### config.mk
export PLATFORM = ihp-sg13g2
export DESIGN_NAME = tile_op_scheduler_flat
export DESIGN_NICKNAME = d
export VERILOG_FILES = /design/src/rtl/tile_op_scheduler_if.sv /design/src/rtl/tile_op_scheduler.sv /design/src/flat_wrapper.sv
export SDC_FILE = /design/constraint.sdc
export NUM_CORES = 1
export LEC_CHECK = 0
export BUFFER_PORTS_ARGS = -buffer_cell sg13g2_buf_2
export CORE_MARGIN = 20
export CORE_UTILIZATION = 45
export CTS_BUF_LIST = sg13g2_buf_8
export CTS_CLUSTER_DIAMETER = 150
export DETAILED_ROUTE_END_ITERATION = 10
export PLACE_DENSITY = 0.67
export SYNTH_ARGS = -nofsm -noshare
export SYNTH_HDL_FRONTEND = slang
export SYNTH_SLANG_ARGS = --single-unit
### constraint.sdc
create_clock -name clk -period 3.4 [get_ports clk]
set_clock_uncertainty 0.1 [all_clocks]
set_input_delay 0.51 -clock clk [delete_from_list [all_inputs] [get_ports clk]]
set_output_delay 0.51 -clock clk [all_outputs]
set_load 0.01 [all_outputs]
### src/rtl/tile_op_scheduler_if.sv
// Handshake bundle between the tile op scheduler and its neighbours:
// the command side from the layer controller, the per-tile issue side to the
// operand buffers / broadcast unit / PE array, writeback strobes and status.
// The slave modport is the scheduler's view; master is the surrounding logic.
interface tile_op_scheduler_if #(
  parameter int CNT_W  = 8,
  parameter int ADDR_W = 12
);
  logic              cmd_valid;
  logic              cmd_ready;
  logic [2:0]        cmd_mode;
  logic [CNT_W-1:0]  cmd_rows;
  logic [CNT_W-1:0]  cmd_cols;
  logic [ADDR_W-1:0] cmd_a_base;
  logic [ADDR_W-1:0] cmd_b_base;
  logic [ADDR_W-1:0] cmd_o_base;
  logic              iss_valid;
  logic              iss_ready;
  logic [2:0]        iss_mode;
  logic [ADDR_W-1:0] iss_a_addr;
  logic [ADDR_W-1:0] iss_b_addr;
  logic              iss_acc_first;
  logic              iss_acc_last;
  logic              wb_valid;
  logic [ADDR_W-1:0] wb_addr;
  logic              busy;
  logic              done;
  logic              err;
  logic [31:0]       perf_stall;
  logic [31:0]       perf_tiles;

  modport slave (
    input  cmd_valid, cmd_mode, cmd_rows, cmd_cols, cmd_a_base, cmd_b_base, cmd_o_base,
    input  iss_ready,
    output cmd_ready, iss_valid, iss_mode, iss_a_addr, iss_b_addr, iss_acc_first, iss_acc_last,
    output wb_valid, wb_addr, busy, done, err, perf_stall, perf_tiles
  );

  modport master (
    output cmd_valid, cmd_mode, cmd_rows, cmd_cols, cmd_a_base, cmd_b_base, cmd_o_base,
    output iss_ready,
    input  cmd_ready, iss_valid, iss_mode, iss_a_addr, iss_b_addr, iss_acc_first, iss_acc_last,
    input  wb_valid, wb_addr, busy, done, err, perf_stall, perf_tiles
  );
endinterface

### src/rtl/tile_op_scheduler.sv
// Tile op scheduler: latches one op descriptor, walks the R x C tile grid
// (column inner, row outer), issues per-tile operand addresses and MAC
// first/last flags, and emits writeback strobes PIPE_LAT cycles after each
// result-producing issue. Optional macro SCHED_PERF_EN adds stall/tile
// performance counters; without it those outputs are tied to zero.
module tile_op_scheduler #(
  parameter int TILE_SIZE = 4,
  parameter int CNT_W     = 8,
  parameter int ADDR_W    = 12,
  parameter int PIPE_LAT  = 3
) (
  input  logic              clk,
  input  logic              rst_n,
  tile_op_scheduler_if.slave sched_if
);

  typedef enum logic [1:0] {S_IDLE, S_ISSUE, S_DRAIN, S_DONE} state_t;

  // Array geometry and pipeline depth must be at least one.
  if (PIPE_LAT < 1 || TILE_SIZE < 1) begin : g_param_err
    $error("tile_op_scheduler: TILE_SIZE and PIPE_LAT must be >= 1");
  end

  state_t            r_state, w_state_next;
  logic [2:0]        r_mode;
  logic [CNT_W-1:0]  r_rows, r_cols, r_r, r_c;
  logic [ADDR_W-1:0] r_a_base, r_b_base, r_o_base, r_lin;
  logic              r_err, r_done;
  logic [PIPE_LAT-1:0] r_pipe_v, r_pipe_last;
  logic [ADDR_W-1:0] r_pipe_addr [PIPE_LAT];

  logic              w_cmd_ready, w_iss_valid, w_cmd_hs, w_iss_hs;
  logic              w_cmd_degenerate, w_c_last, w_r_last, w_pipe_busy;
  logic [ADDR_W-1:0] w_r_ext, w_c_ext, w_a_addr, w_b_addr, w_wb_addr;
  logic              w_acc_first, w_acc_last;

  assign w_cmd_hs         = sched_if.cmd_valid && w_cmd_ready;
  assign w_iss_hs         = w_iss_valid && sched_if.iss_ready;
  assign w_cmd_degenerate = (sched_if.cmd_rows == '0) || (sched_if.cmd_cols == '0) ||
                            (sched_if.cmd_mode == 3'b111);
  assign w_c_last         = (r_c == r_cols - CNT_W'(1));
  assign w_r_last         = (r_r == r_rows - CNT_W'(1));
  assign w_pipe_busy      = |r_pipe_v;
  assign w_r_ext          = ADDR_W'(r_r);
  assign w_c_ext          = ADDR_W'(r_c);

  // State register.
  always_ff @(posedge clk) begin
    if (!rst_n) r_state <= S_IDLE;
    else        r_state <= w_state_next;
  end

  // Next-state and handshake outputs; degenerate ops skip straight to DONE.
  always_comb begin
    w_state_next = r_state;
    w_cmd_ready  = 1'b0;
    w_iss_valid  = 1'b0;
    case (r_state)
      S_IDLE: begin
        w_cmd_ready = 1'b1;
        if (sched_if.cmd_valid) w_state_next = w_cmd_degenerate ? S_DONE : S_ISSUE;
      end
      S_ISSUE: begin
        w_iss_valid = 1'b1;
        if (sched_if.iss_ready && w_r_last && w_c_last) w_state_next = S_DRAIN;
      end
      S_DRAIN: if (!w_pipe_busy) w_state_next = S_DONE;
      S_DONE:  w_state_next = S_IDLE;
      default: w_state_next = S_IDLE;
    endcase
  end

  // Descriptor latch and tile counters; lin tracks r*C+c incrementally.
  always_ff @(posedge clk) begin
    if (!rst_n) begin
      r_mode <= '0; r_rows <= '0; r_cols <= '0;
      r_a_base <= '0; r_b_base <= '0; r_o_base <= '0;
      r_r <= '0; r_c <= '0; r_lin <= '0; r_err <= 1'b0;
    end else if (w_cmd_hs) begin
      r_mode   <= sched_if.cmd_mode;
      r_rows   <= sched_if.cmd_rows;
      r_cols   <= sched_if.cmd_cols;
      r_a_base <= sched_if.cmd_a_base;
      r_b_base <= sched_if.cmd_b_base;
      r_o_base <= sched_if.cmd_o_base;
      r_r <= '0; r_c <= '0; r_lin <= '0;
      r_err    <= (sched_if.cmd_mode == 3'b111);
    end else if (w_iss_hs) begin
      r_lin <= r_lin + ADDR_W'(1);
      if (w_c_last) begin
        r_c <= '0;
        r_r <= r_r + CNT_W'(1);
      end else begin
        r_c <= r_c + CNT_W'(1);
      end
    end
  end

  // Mode-dependent operand/writeback addressing and MAC reduction flags.
  always_comb begin
    w_a_addr    = r_a_base + r_lin;
    w_b_addr    = r_b_base + r_lin;
    w_wb_addr   = r_o_base + r_lin;
    w_acc_first = 1'b1;
    w_acc_last  = 1'b1;
    if (r_mode == 3'b011) w_a_addr = r_a_base + w_r_ext;
    case (r_mode)
      3'b000, 3'b011: w_b_addr = r_b_base + w_c_ext;
      3'b001:         w_b_addr = r_b_base + w_r_ext;
      default:        w_b_addr = r_b_base + r_lin;
    endcase
    if (r_mode == 3'b000) begin
      w_acc_first = (r_c == '0);
      w_acc_last  = w_c_last;
      w_wb_addr   = r_o_base + w_r_ext;
    end
  end

  // Fixed-latency result pipe; the array never stalls once a tile is accepted.
  always_ff @(posedge clk) begin
    if (!rst_n) begin
      r_pipe_v    <= '0;
      r_pipe_last <= '0;
      for (int i = 0; i < PIPE_LAT; i++) r_pipe_addr[i] <= '0;
    end else begin
      r_pipe_v[0]    <= w_iss_hs;
      r_pipe_last[0] <= w_acc_last;
      r_pipe_addr[0] <= w_wb_addr;
      for (int i = 1; i < PIPE_LAT; i++) begin
        r_pipe_v[i]    <= r_pipe_v[i-1];
        r_pipe_last[i] <= r_pipe_last[i-1];
        r_pipe_addr[i] <= r_pipe_addr[i-1];
      end
    end
  end

  // Completion pulse, registered one cycle behind the DONE state.
  always_ff @(posedge clk) begin
    if (!rst_n) r_done <= 1'b0;
    else        r_done <= (r_state == S_DONE);
  end

`ifdef SCHED_PERF_EN
  logic [31:0] r_perf_stall, r_perf_tiles;

  // Saturating stall and issued-tile counters, cleared by reset only.
  always_ff @(posedge clk) begin
    if (!rst_n) begin
      r_perf_stall <= '0;
      r_perf_tiles <= '0;
    end else begin
      if (w_iss_valid && !sched_if.iss_ready && r_perf_stall != '1)
        r_perf_stall <= r_perf_stall + 32'd1;
      if (w_iss_hs && r_perf_tiles != '1)
        r_perf_tiles <= r_perf_tiles + 32'd1;
    end
  end

  assign sched_if.perf_stall = r_perf_stall;
  assign sched_if.perf_tiles = r_perf_tiles;
`else
  assign sched_if.perf_stall = '0;
  assign sched_if.perf_tiles = '0;
`endif

  assign sched_if.cmd_ready     = w_cmd_ready;
  assign sched_if.iss_valid     = w_iss_valid;
  assign sched_if.iss_mode      = w_iss_valid ? r_mode : 3'b000;
  assign sched_if.iss_a_addr    = w_iss_valid ? w_a_addr : '0;
  assign sched_if.iss_b_addr    = w_iss_valid ? w_b_addr : '0;
  assign sched_if.iss_acc_first = w_iss_valid && w_acc_first;
  assign sched_if.iss_acc_last  = w_iss_valid && w_acc_last;
  assign sched_if.wb_valid      = r_pipe_v[PIPE_LAT-1] && r_pipe_last[PIPE_LAT-1];
  assign sched_if.wb_addr       = sched_if.wb_valid ? r_pipe_addr[PIPE_LAT-1] : '0;
  assign sched_if.busy          = (r_state != S_IDLE);
  assign sched_if.done          = r_done;
  assign sched_if.err           = r_err;

endmodule

### src/flat_wrapper.sv
// flat-port wrapper written by rule: the top's interface ports become plain ports
module tile_op_scheduler_flat 
#(
  parameter int TILE_SIZE = 4,
  parameter int CNT_W     = 8,
  parameter int ADDR_W    = 12,
  parameter int PIPE_LAT  = 3
)
  (clk, rst_n, sched_if_cmd_valid, sched_if_cmd_mode, sched_if_cmd_rows, sched_if_cmd_cols, sched_if_cmd_a_base, sched_if_cmd_b_base, sched_if_cmd_o_base, sched_if_iss_ready, sched_if_cmd_ready, sched_if_iss_valid, sched_if_iss_mode, sched_if_iss_a_addr, sched_if_iss_b_addr, sched_if_iss_acc_first, sched_if_iss_acc_last, sched_if_wb_valid, sched_if_wb_addr, sched_if_busy, sched_if_done, sched_if_err, sched_if_perf_stall, sched_if_perf_tiles);
  tile_op_scheduler_if #(.CNT_W(CNT_W), .ADDR_W(ADDR_W)) sched_if_i ();
  input  logic clk;
  input  logic rst_n;
  input wire logic [$bits(sched_if_i.cmd_valid)-1:0] sched_if_cmd_valid;
  input wire logic [$bits(sched_if_i.cmd_mode)-1:0] sched_if_cmd_mode;
  input wire logic [$bits(sched_if_i.cmd_rows)-1:0] sched_if_cmd_rows;
  input wire logic [$bits(sched_if_i.cmd_cols)-1:0] sched_if_cmd_cols;
  input wire logic [$bits(sched_if_i.cmd_a_base)-1:0] sched_if_cmd_a_base;
  input wire logic [$bits(sched_if_i.cmd_b_base)-1:0] sched_if_cmd_b_base;
  input wire logic [$bits(sched_if_i.cmd_o_base)-1:0] sched_if_cmd_o_base;
  input wire logic [$bits(sched_if_i.iss_ready)-1:0] sched_if_iss_ready;
  output wire logic [$bits(sched_if_i.cmd_ready)-1:0] sched_if_cmd_ready;
  output wire logic [$bits(sched_if_i.iss_valid)-1:0] sched_if_iss_valid;
  output wire logic [$bits(sched_if_i.iss_mode)-1:0] sched_if_iss_mode;
  output wire logic [$bits(sched_if_i.iss_a_addr)-1:0] sched_if_iss_a_addr;
  output wire logic [$bits(sched_if_i.iss_b_addr)-1:0] sched_if_iss_b_addr;
  output wire logic [$bits(sched_if_i.iss_acc_first)-1:0] sched_if_iss_acc_first;
  output wire logic [$bits(sched_if_i.iss_acc_last)-1:0] sched_if_iss_acc_last;
  output wire logic [$bits(sched_if_i.wb_valid)-1:0] sched_if_wb_valid;
  output wire logic [$bits(sched_if_i.wb_addr)-1:0] sched_if_wb_addr;
  output wire logic [$bits(sched_if_i.busy)-1:0] sched_if_busy;
  output wire logic [$bits(sched_if_i.done)-1:0] sched_if_done;
  output wire logic [$bits(sched_if_i.err)-1:0] sched_if_err;
  output wire logic [$bits(sched_if_i.perf_stall)-1:0] sched_if_perf_stall;
  output wire logic [$bits(sched_if_i.perf_tiles)-1:0] sched_if_perf_tiles;
  assign sched_if_i.cmd_valid = sched_if_cmd_valid;
  assign sched_if_i.cmd_mode = sched_if_cmd_mode;
  assign sched_if_i.cmd_rows = sched_if_cmd_rows;
  assign sched_if_i.cmd_cols = sched_if_cmd_cols;
  assign sched_if_i.cmd_a_base = sched_if_cmd_a_base;
  assign sched_if_i.cmd_b_base = sched_if_cmd_b_base;
  assign sched_if_i.cmd_o_base = sched_if_cmd_o_base;
  assign sched_if_i.iss_ready = sched_if_iss_ready;
  assign sched_if_cmd_ready = sched_if_i.cmd_ready;
  assign sched_if_iss_valid = sched_if_i.iss_valid;
  assign sched_if_iss_mode = sched_if_i.iss_mode;
  assign sched_if_iss_a_addr = sched_if_i.iss_a_addr;
  assign sched_if_iss_b_addr = sched_if_i.iss_b_addr;
  assign sched_if_iss_acc_first = sched_if_i.iss_acc_first;
  assign sched_if_iss_acc_last = sched_if_i.iss_acc_last;
  assign sched_if_wb_valid = sched_if_i.wb_valid;
  assign sched_if_wb_addr = sched_if_i.wb_addr;
  assign sched_if_busy = sched_if_i.busy;
  assign sched_if_done = sched_if_i.done;
  assign sched_if_err = sched_if_i.err;
  assign sched_if_perf_stall = sched_if_i.perf_stall;
  assign sched_if_perf_tiles = sched_if_i.perf_tiles;
  tile_op_scheduler #(.TILE_SIZE(TILE_SIZE), .CNT_W(CNT_W), .ADDR_W(ADDR_W), .PIPE_LAT(PIPE_LAT)) u_core (.clk(clk), .rst_n(rst_n), .sched_if(sched_if_i));
endmodule
==> results of run 1 <==
-- critical path, delay by kind of cell (launching register included) --
kind / cells / cell delay, ps
multiplexers: 1 / 180
flip-flops: 1 / 190
AND/OR/NAND/NOR: 2 / 290
AO/OA/AOI/OAI: 10 / 1400
buffers and inverters: 3 / 350
-- area by class of cell --
class | instances | area [sq um]
inverters | 103 | 562
multi-input cells | 683 | 7010
flip-flops and latches | 129 | 6320
repair buffers | 190 | 1620
fillers | 1856 | 14300
clock buffers | 49 | 1160
tie cells | 193 | 1400
clock inverters | 1 | 5.44
-- sequential cells by signal, indices dropped and copies added (netlist names), 8 cells and up --
signal,cells
u_core.r_r,8
u_core.r_rows,8
u_core.r_cols,8
u_core.r_b_base,12
u_core.r_c,8
u_core.r_lin,12
u_core.r_o_base,12
u_core.r_pipe_addr,36
u_core.r_a_base,12
-- Yosys cell counts, types with 2 or more instances --
| cell type | count |
|---|---|
| a21o_1 | 9 |
| a21oi_1 | 43 |
| and2_1 | 60 |
| buf_1 | 138 |
| mux2_1 | 21 |
| or2_1 | 9 |
| nor3_1 | 16 |
| o21ai_1 | 60 |
| buf_16 | 2 |
| nor2b_1 | 11 |
| nor2_1 | 114 |
| a22oi_1 | 68 |
| nor4_1 | 16 |
| or4_1 | 2 |
| nand3b_1 | 5 |
| and4_1 | 2 |
| nand4_1 | 15 |
| buf_2 | 6 |
| buf_4 | 2 |
| xor2_1 | 21 |
| a221oi_1 | 14 |
| and3_1 | 10 |
| inv_1 | 103 |
| nand2_1 | 68 |
| dfrbpq_1 | 129 |
| a21oi_2 | 2 |
| xnor2_1 | 73 |
| nand2b_1 | 15 |
| nand3_1 | 28 |
-- logic make-up after synthesis --
family / after synthesis
flops: 129
simple gates: 372
xor+xnor: 94
buf+inv: 252
mux: 21
other cells: 2
compound gates: 196
-- per-layer routing --
| layer | up-vias | share of wire [%] |
|---|---|---|
| Metal1 | 3925 | - |
| Metal2 | 3064 | 53 |
| Metal3 | 159 | 44 |
| Metal5 | - | 0.016 |
| Metal4 | 2 | 3.4 |
-- path summary, 6_finish.rpt --
check | from | end | slack [ps] | cells after the start
max | u_core.r_mode[2] | sched_if_iss_a_addr[11] | 90 | 16
min | u_core.r_pipe_addr[0][22] | u_core.r_pipe_addr[0][34] | 160 | 1
max reg2reg | u_core.r_mode[1] | u_core.r_pipe_addr[0][11] | 520 | 17
min reg2reg | u_core.r_pipe_addr[0][22] | u_core.r_pipe_addr[0][34] | 160 | 1
-- placed cells by master (no fill, tap or decap), drive strengths merged --
cell,netlist,routed
or2,9,9
tielo,1,64
nand2b,15,15
dfrbpq,129,129
nand4,15,15
a221oi,14,14
nand2,68,68
nor2,114,114
and2,60,60
nand3,28,28
nor4,16,16
nor3,17,17
a22oi,68,68
a21o,9,9
a21oi,45,45
nor2b,11,11
xor2,21,21
tiehi,1,129
or4,2,2
and3,10,10
buf,149,239
inv,103,104
o21ai,60,60
nand3b,5,5
xnor2,73,73
mux2,21,21
and4,2,2
-- where the power goes --
| part | switching (mW) | internal [mW] |
|---|---|---|
| Combinational | 0.424 | 0.271 |
| Clock | 0.503 | 1.05 |
| Sequential | 0.0886 | 2.25 |
-- timing repair --
item / in CTS / in global routing
setup buffers: 9 / 22
pin swaps: 3 / 21
gates resized for setup: 2 / 21
hold buffers: 0 / 0
setup endpoints to repair: 4 / 5
gates cloned: 0 / 0
==> out/metrics.cfg, run 1 <==
[status]
status = finished with violations
violations = max-fanout violations

[place]
port_buffers = 105
place_congestion = 0.511
hpwl_mm = 24.8
dpl_worst_slack_ps = 75.2
post_dp_cell_area_sq_um = 16600
place_inst = 1269

[yosys]
synth_xor_area_share_pct = 9.07
synth_comb_area_leader = simple AND/OR/NAND/NOR gates
synth_top_area_share_pct = 42.0
synth_seq_cells = 129
syn_inst = 1066
synth.distinct_cells = 33
synth_top_cell_by_area = dfrbpq_1
synth_compound_area_share_pct = 13.4
synth.cell_area_sq_um = 15000
yosys_most_used_dff = dfrbpq_1
synthSimpleGateAreaFrac_pct = 21.2
synth_area_leaders = dfrbpq_1 42%, xnor2_1 7.0%, buf_1 6.7%, nor2_1 5.5%, a22oi_1 4.9%
yosys-mux-area-fraction_pct = 2.53
syn_avg_cell_area_sq_um = 14.1
yosys_warnings = 2
ys_seq_area_share_pct = 42.0

[pwr]
power_density_nw_per_um2 = 254
p_leak_nw = 977
ir_drop_mv = 9.27
power_mw = 4.59

[timing]
drv_fanout = 1
worst_slack_ps = 91.1
setup_tns_ps = 0
max-slew-margin-rel_pct = 83.0
final.period_utilization_pct = 97.3
holdWs_ps = 157
hold_viol = 0
grt_setup_unrepaired = true
drv_slew = 0
worstMarginPinSlew_ps = 427
fin_crit_ps = 3310
max_freq_mhz = 302
setup_viol = 0

[floorplan]
fp.dieW_microns = 223
die_y_microns = 223
tap_cells = 0
floorplan.rows = 47
ioPinCount = 170
initial_core_util_pct = 46.4
design.core.area_sq_um = 32400
dieArea_sq_um = 49700

[run]
maxCapViolCount = 0

[clocking]
cts_sinks = 129
cts_root_buffer = buf_8
h-tree-depth = 5
cts_tree = done
cts_inserted_buffers = 49
clk_pin_slew_ps = 30
clock_path_buffers = 3
insertion_delay_ps = 300

[layout]
final_net_count = 1408
finish.utilization_pct = 55.8
fin_cells = 1348
final_area_sq_um = 18100
drive_above_1_share_pct = 13.7
diodes = 0
area_delta_synth_final_pct = 20.1

[drt]
drt_iter0_drc = 324
wl_per_cell_microns = 23.0
wl_mm = 31.0
wl_metal4_mm = 1.06
vias = 7150
drc = 0
ant_nets = 0
detail_route.first_pass.iterations = 4
routedLengthmetal2_mm = 16.4
wl_metal3_mm = 13.6
viasPerCell = 5.30

[worst_setup_path]
cp_slowest_stage_delay_ps = 210
slowest_stage = nand3_1
critPathArrivalTime_ps = 2700
critPathMaxFanout = 5
cp-end-kind = output pin
path_cells = nand3b_1 > buf_4 > mux2_1 > a21o_1 > a221oi_1 > nand3_1 > a221oi_1 > a221oi_1 > a22oi_1 > buf_1 > a22oi_1 > a221oi_1 > o21ai_1 > a21o_1 > a21oi_2 > buf_2
path_class = reg2out
crit_top_cell = a221oi_1
start_kind = register
crit_required_ps = 2790

[grt]
metal2_usage_pct = 20.1
grt_pass1_vias = 7206
grt_use_metal4_pct = 0.241
grt_usage_pct = 8.19
grt_max_degree = 17
gr-max-usage-layer = Metal2
globalRoutemetal3Util_pct = 13.1
grt_pass1_wl_mm = 47.1
antenna_found_initial = 0
overflow = 0

[worst_hold_path]
hold_path.class = reg2reg

Power figures use the tool's default switching activity.
==> inputs of run 2 (changes only) <==
==> constraint.sdc (replaced) <==
create_clock -name clk -period 4.15 [get_ports clk]
set_clock_uncertainty 0.1 [all_clocks]
set_input_delay 0.6225 -clock clk [delete_from_list [all_inputs] [get_ports clk]]
set_output_delay 0.6225 -clock clk [all_outputs]
set_load 0.01 [all_outputs]
==> out/metrics.cfg, run 2 (synthesis gave the netlist of run 1 again) <==
[layout]
largest_reg_flops = 36
drive_above_1_share_pct = 12.0
area_delta_synth_final_pct = 17.7
layout_common_cells = 129 x dfrbpq_1, 129 x tiehi, 114 x nor2_1
diodes = 0
final_net_count = 1372
top_register = u_core.r_pipe_addr

[worst_setup_path]
r2r_end = u_core.r_pipe_addr[0][11]
crit_required_ps = 3430
slowest_stage = nand3b_1
reg2reg_depth = 18
path_cells = nand3b_1 > buf_1 > mux2_1 > nand2_1 > a221oi_1 > and2_1 > a221oi_1 > a221oi_1 > a22oi_1 > o21ai_1 > a221oi_1 > o21ai_1 > nand3_1 > a21oi_2 > buf_2
cp_slowest_stage_delay_ps = 330
critPathMaxFanout = 8
cp-end-kind = output pin
critPathArrivalTime_ps = 3100
crit_start = u_core.r_mode[2]
rr_startpoint = u_core.r_mode[0]
path_class = reg2out
crit_top_cell = a221oi_1
r2r_slack_ps = 960
start_kind = register

[clocking]
cts_inserted_buffers = 49
h-tree-depth = 5
cts_hold_buf = 0
clock_path_buffers = 3
clk_pin_slew_ps = 20
cts_tree = done
post_cts_resized = 0
cts_root_buffer = buf_8
cts_sinks = 129
insertion_delay_ps = 300
postCtsSetupBuffers = 0

[timing]
setup_tns_ps = 0
worstMarginPinSlew_ps = 403
final.period_utilization_pct = 92.0
hold_viol = 0
drv_fanout = 1
grt_setup_unrepaired = false
max_freq_mhz = 262
setup_viol = 0
worst_slack_ps = 332
fin_crit_ps = 3820
max-slew-margin-rel_pct = 83.9
drv_slew = 0

[pwr]
clock_power_share_pct = 34.0
seqPwrFrac_pct = 51.3
pwr-share-comb_pct = 14.7
p_int_mw = 2.92
switching_share_pct = 21.8
switching_power_mw = 0.816
p_leak_nw = 988
power_mw = 3.74
power_density_nw_per_um2 = 211
ir_drop_mv = 2.96

[worst_hold_path]
worstHoldEndpoint = u_core.r_pipe_addr[0][17]
worstHoldStart = u_core.r_pipe_addr[0][5]
worstHoldPathCells = 1
hold_path.class = reg2reg

[status]
violations = max-fanout violations
status = finished with violations

[drt]
viasPerCell = 5.27
wl_metal4_microns = 794
vias = 6909
detail_route.first_pass.iterations = 4
routedLengthmetal2_mm = 15.8
wl_metal3_mm = 13.2
ant_nets = 0
drt_iter0_drc = 341
drc = 0
wl_mm = 29.9
wl_per_cell_microns = 22.8

[grt]
grt_usage_pct = 8.09
grt_pass1_wl_mm = 46.2
grt_max_degree = 17
grt_pass1_vias = 7100
antenna_found_initial = 0
overflow = 0

[floorplan]
initial_core_util_pct = 46.4
ioPinCount = 170
tap_cells = 0
design.core.area_sq_um = 32400
dieArea_sq_um = 49700
floorplan.rows = 47
fp.dieW_microns = 223
die_y_microns = 223

[place]
dpl_worst_slack_ps = 676
hpwl_mm = 24.3
place_congestion = 0.507
port_buffers = 105

[run]
maxCapViolCount = 0

-- run 2: cell types whose count changed in the layout (fill, tap and decap cells not counted), moves of 3 or more --
cell    before  now
buf_1       70   49
buf_2      118  105
nor2_1     111  114
nor2_2       3    0
-- run 2: how the worst max path moves through the flow --
stage,cells past startpoint,end
finish,15,sched_if_iss_a_addr[11]
global route,15,sched_if_iss_a_addr[11]
CTS,15,sched_if_iss_a_addr[11]
detailed placement,15,sched_if_iss_a_addr[11]
global placement,15,sched_if_iss_a_addr[11]
floorplan,17,sched_if_iss_a_addr[11]
-- run 2: power groups by stage --
stage | combinational [mW] | sequential, mW | clock, mW
after CTS | 0.548 | 1.92 | 1.29
after floorplan | 0.425 | 1.90 | 0
after global routing | 0.621 | 1.93 | 1.35
after detailed placement | 0.546 | 1.93 | 0
final | 0.550 | 1.92 | 1.27
after global placement | 0.539 | 1.93 | 0
-- run 2: cell type report --
class                      count  area (sq um)
tie                          193          1400
fill                        1905         14700
timing repair buffer         154          1310
inverter                     103           561
sequential                   129          6320
multi-input combinational    683          6950
clock inverter                 1          5.44
clock buffer                  49          1160
-- run 2: per-layer routing --
layer / share of wire, % / global-route usage [%] / vias to the layer above
Metal5: 0.080 / 0 / -
Metal4: 2.7 / 0.268 / 4
Metal3: 44 / 13.0 / 130
Metal2: 53 / 19.8 / 2919
Metal1: - / - / 3856
-- run 2: stage by stage --
stage | area (sq um) | util (%) | hold slack (ps) | cells
after CTS | 17700 | 54.6 | 154 | 1312
after floorplan | 16400 | - | 149 | 1257
after global routing | 17700 | 54.6 | 163 | 1312
after detailed placement | 16500 | 51.0 | 151 | 1262
final | 17700 | 54.6 | 155 | 1312
after global placement | 16500 | 51.0 | 150 | 1262
-- run 2: critical path, delay by kind of cell (launching register included) --
kind,cells,cell delay [ps]
mux,1,260
buf+inv,2,330
compound gates,8,1300
simple gates,4,700
flops,1,220
==> inputs of run 3 (changes only) <==
==> constraint.sdc (replaced) <==
create_clock -name clk -period 4.16 [get_ports clk]
set_clock_uncertainty 0.1 [all_clocks]
set_input_delay 0.624 -clock clk [delete_from_list [all_inputs] [get_ports clk]]
set_output_delay 0.624 -clock clk [all_outputs]
set_load 0.01 [all_outputs]
==> out/metrics.cfg, run 3 (synthesis gave the netlist of run 1 again) <==
[pwr]
clock_power_share_pct = 34.1
p_int_mw = 2.91
switching_power_mw = 0.819
ir_drop_mv = 3.87
seqPwrFrac_pct = 51.2
switching_share_pct = 21.9
p_leak_nw = 990
power_density_nw_per_um2 = 211
power_mw = 3.73
pwr-share-comb_pct = 14.7

[clocking]
cts_inserted_buffers = 49
postCtsSetupBuffers = 0
insertion_delay_ps = 300
post_cts_resized = 0
cts_tree = done
cts_hold_buf = 0
clk_pin_slew_ps = 30
clock_path_buffers = 3
h-tree-depth = 5
cts_root_buffer = buf_8
cts_sinks = 129

[timing]
setup_viol = 0
setup_tns_ps = 0
max_freq_mhz = 262
hold_viol = 0
fin_crit_ps = 3820
worstMarginPinSlew_ps = 386
grt_setup_unrepaired = false
final.period_utilization_pct = 91.9
drv_slew = 0
max-slew-margin-rel_pct = 84.6
drv_fanout = 1

[grt]
antenna_found_initial = 0
grt_pass1_wl_mm = 45.9
overflow = 0
grt_pass1_vias = 7111
grt_max_degree = 17
grt_usage_pct = 8.00

[worst_hold_path]
hold_path.class = reg2reg
worstHoldEndpoint = u_core.r_pipe_addr[0][17]
worstHoldPathCells = 1
worstHoldStart = u_core.r_pipe_addr[0][5]

[drt]
wl_mm = 29.8
vias = 6951
wl_per_cell_microns = 22.7
drt_iter0_drc = 388
viasPerCell = 5.30
drc = 0
ant_nets = 0
detail_route.first_pass.iterations = 4

[worst_setup_path]
cp-end-kind = output pin
rr_startpoint = u_core.r_mode[0]
r2r_slack_ps = 970
critPathArrivalTime_ps = 3100
path_buf_inv = 2
crit_start = u_core.r_mode[2]
r2r_end = u_core.r_pipe_addr[0][10]
path_class = reg2out
start_kind = register
cp_slowest_stage_delay_ps = 350
crit_top_cell = a221oi_1
crit_required_ps = 3440
cpLargestDelayFamily = compound AO/OA/AOI/OAI gates
path_cells = nand3b_1 > buf_1 > mux2_1 > nand2_1 > a221oi_1 > and2_1 > a221oi_1 > a221oi_1 > a22oi_1 > o21ai_1 > a221oi_1 > o21ai_1 > nand3_1 > a21oi_2 > buf_2
reg2reg_depth = 18
critPathMaxFanout = 8
slowest_stage = nand3b_1

[layout]
diodes = 0
final_net_count = 1372
top_register = u_core.r_pipe_addr
largest_reg_flops = 36
layout_common_cells = 129 x dfrbpq_1, 129 x tiehi, 114 x nor2_1
area_delta_synth_final_pct = 17.7
drive_above_1_share_pct = 12.0
finish.utilization_pct = 54.6
fin_cells = 1312

[floorplan]
floorplan.rows = 47
dieArea_sq_um = 49700
fp.dieW_microns = 223
tap_cells = 0
ioPinCount = 170
design.core.area_sq_um = 32400
die_y_microns = 223
initial_core_util_pct = 46.4

[place]
place_congestion = 0.507
hpwl_mm = 24.2
place_inst = 1262
port_buffers = 105

[status]
violations = max-fanout violations
status = finished with violations

[run]
maxCapViolCount = 0

==> run 3: cell counts in the layout (fill, tap and decap cells not counted) <==
Identical to the previous run, type by type.
==> run 3: worst max-delay path by stage <==
stage	to	slack [ps]	cells after the start
after global routing	sched_if_iss_a_addr[11]	20	15
after CTS	sched_if_iss_a_addr[11]	350	15
after detailed placement	sched_if_iss_a_addr[11]	700	15
after floorplan	sched_if_iss_a_addr[11]	1270	17
final	sched_if_iss_a_addr[11]	340	15
after global placement	sched_if_iss_a_addr[11]	770	15
==> run 3: power groups by stage <==
stage / combinational (mW) / sequential [mW] / clock [mW]
after floorplan: 0.424 / 1.89 / 0
after global placement: 0.538 / 1.92 / 0
after detailed placement: 0.544 / 1.93 / 0
after CTS: 0.546 / 1.91 / 1.29
after global routing: 0.619 / 1.92 / 1.35
final: 0.548 / 1.91 / 1.27
==> run 3: layer usage <==
| layer | GRT usage, % | part of all wire [%] | vias to the layer above | wire (microns) |
|---|---|---|---|---|
| Metal1 | - | - | 3853 | - |
| Metal2 | 19.7 | 52 | 2957 | 15500 |
| Metal3 | 12.9 | 45 | 139 | 13300 |
| Metal4 | 0.116 | 3.0 | 2 | 888 |
| Metal5 | 0 | 0.12 | - | 35 |
==> run 3: cell type report <==
type / instances / area, sq um
Clock buffer: 49 / 1160
Clock inverter: 1 / 5.44
Fill cell: 1894 / 14700
Inverter: 103 / 561
Multi-Input combinational cell: 683 / 6950
Sequential cell: 129 / 6320
Tie cell: 193 / 1400
Timing Repair Buffer: 154 / 1310
==> run 3: through the flow <==
step | setup slack, ps | instance area (sq um) | hold slack [ps]
CTS | 351 | 17700 | 155
floorplan | 1270 | 16400 | 149
global placement | 774 | 16500 | 150
detailed placement | 703 | 16500 | 151
global route | 18.0 | 17700 | 166
finish | 339 | 17700 | 156
==> run 3: worst register-to-register path, delay by kind of cell, from the launching register on <==
kind	cells	stage delay (ps)
DFF	1	170
buffers and inverters	5	940
AOI/OAI and AO/OA	3	380
and+or+nand+nor	9	1340
xor gates and xnor gates	1	150
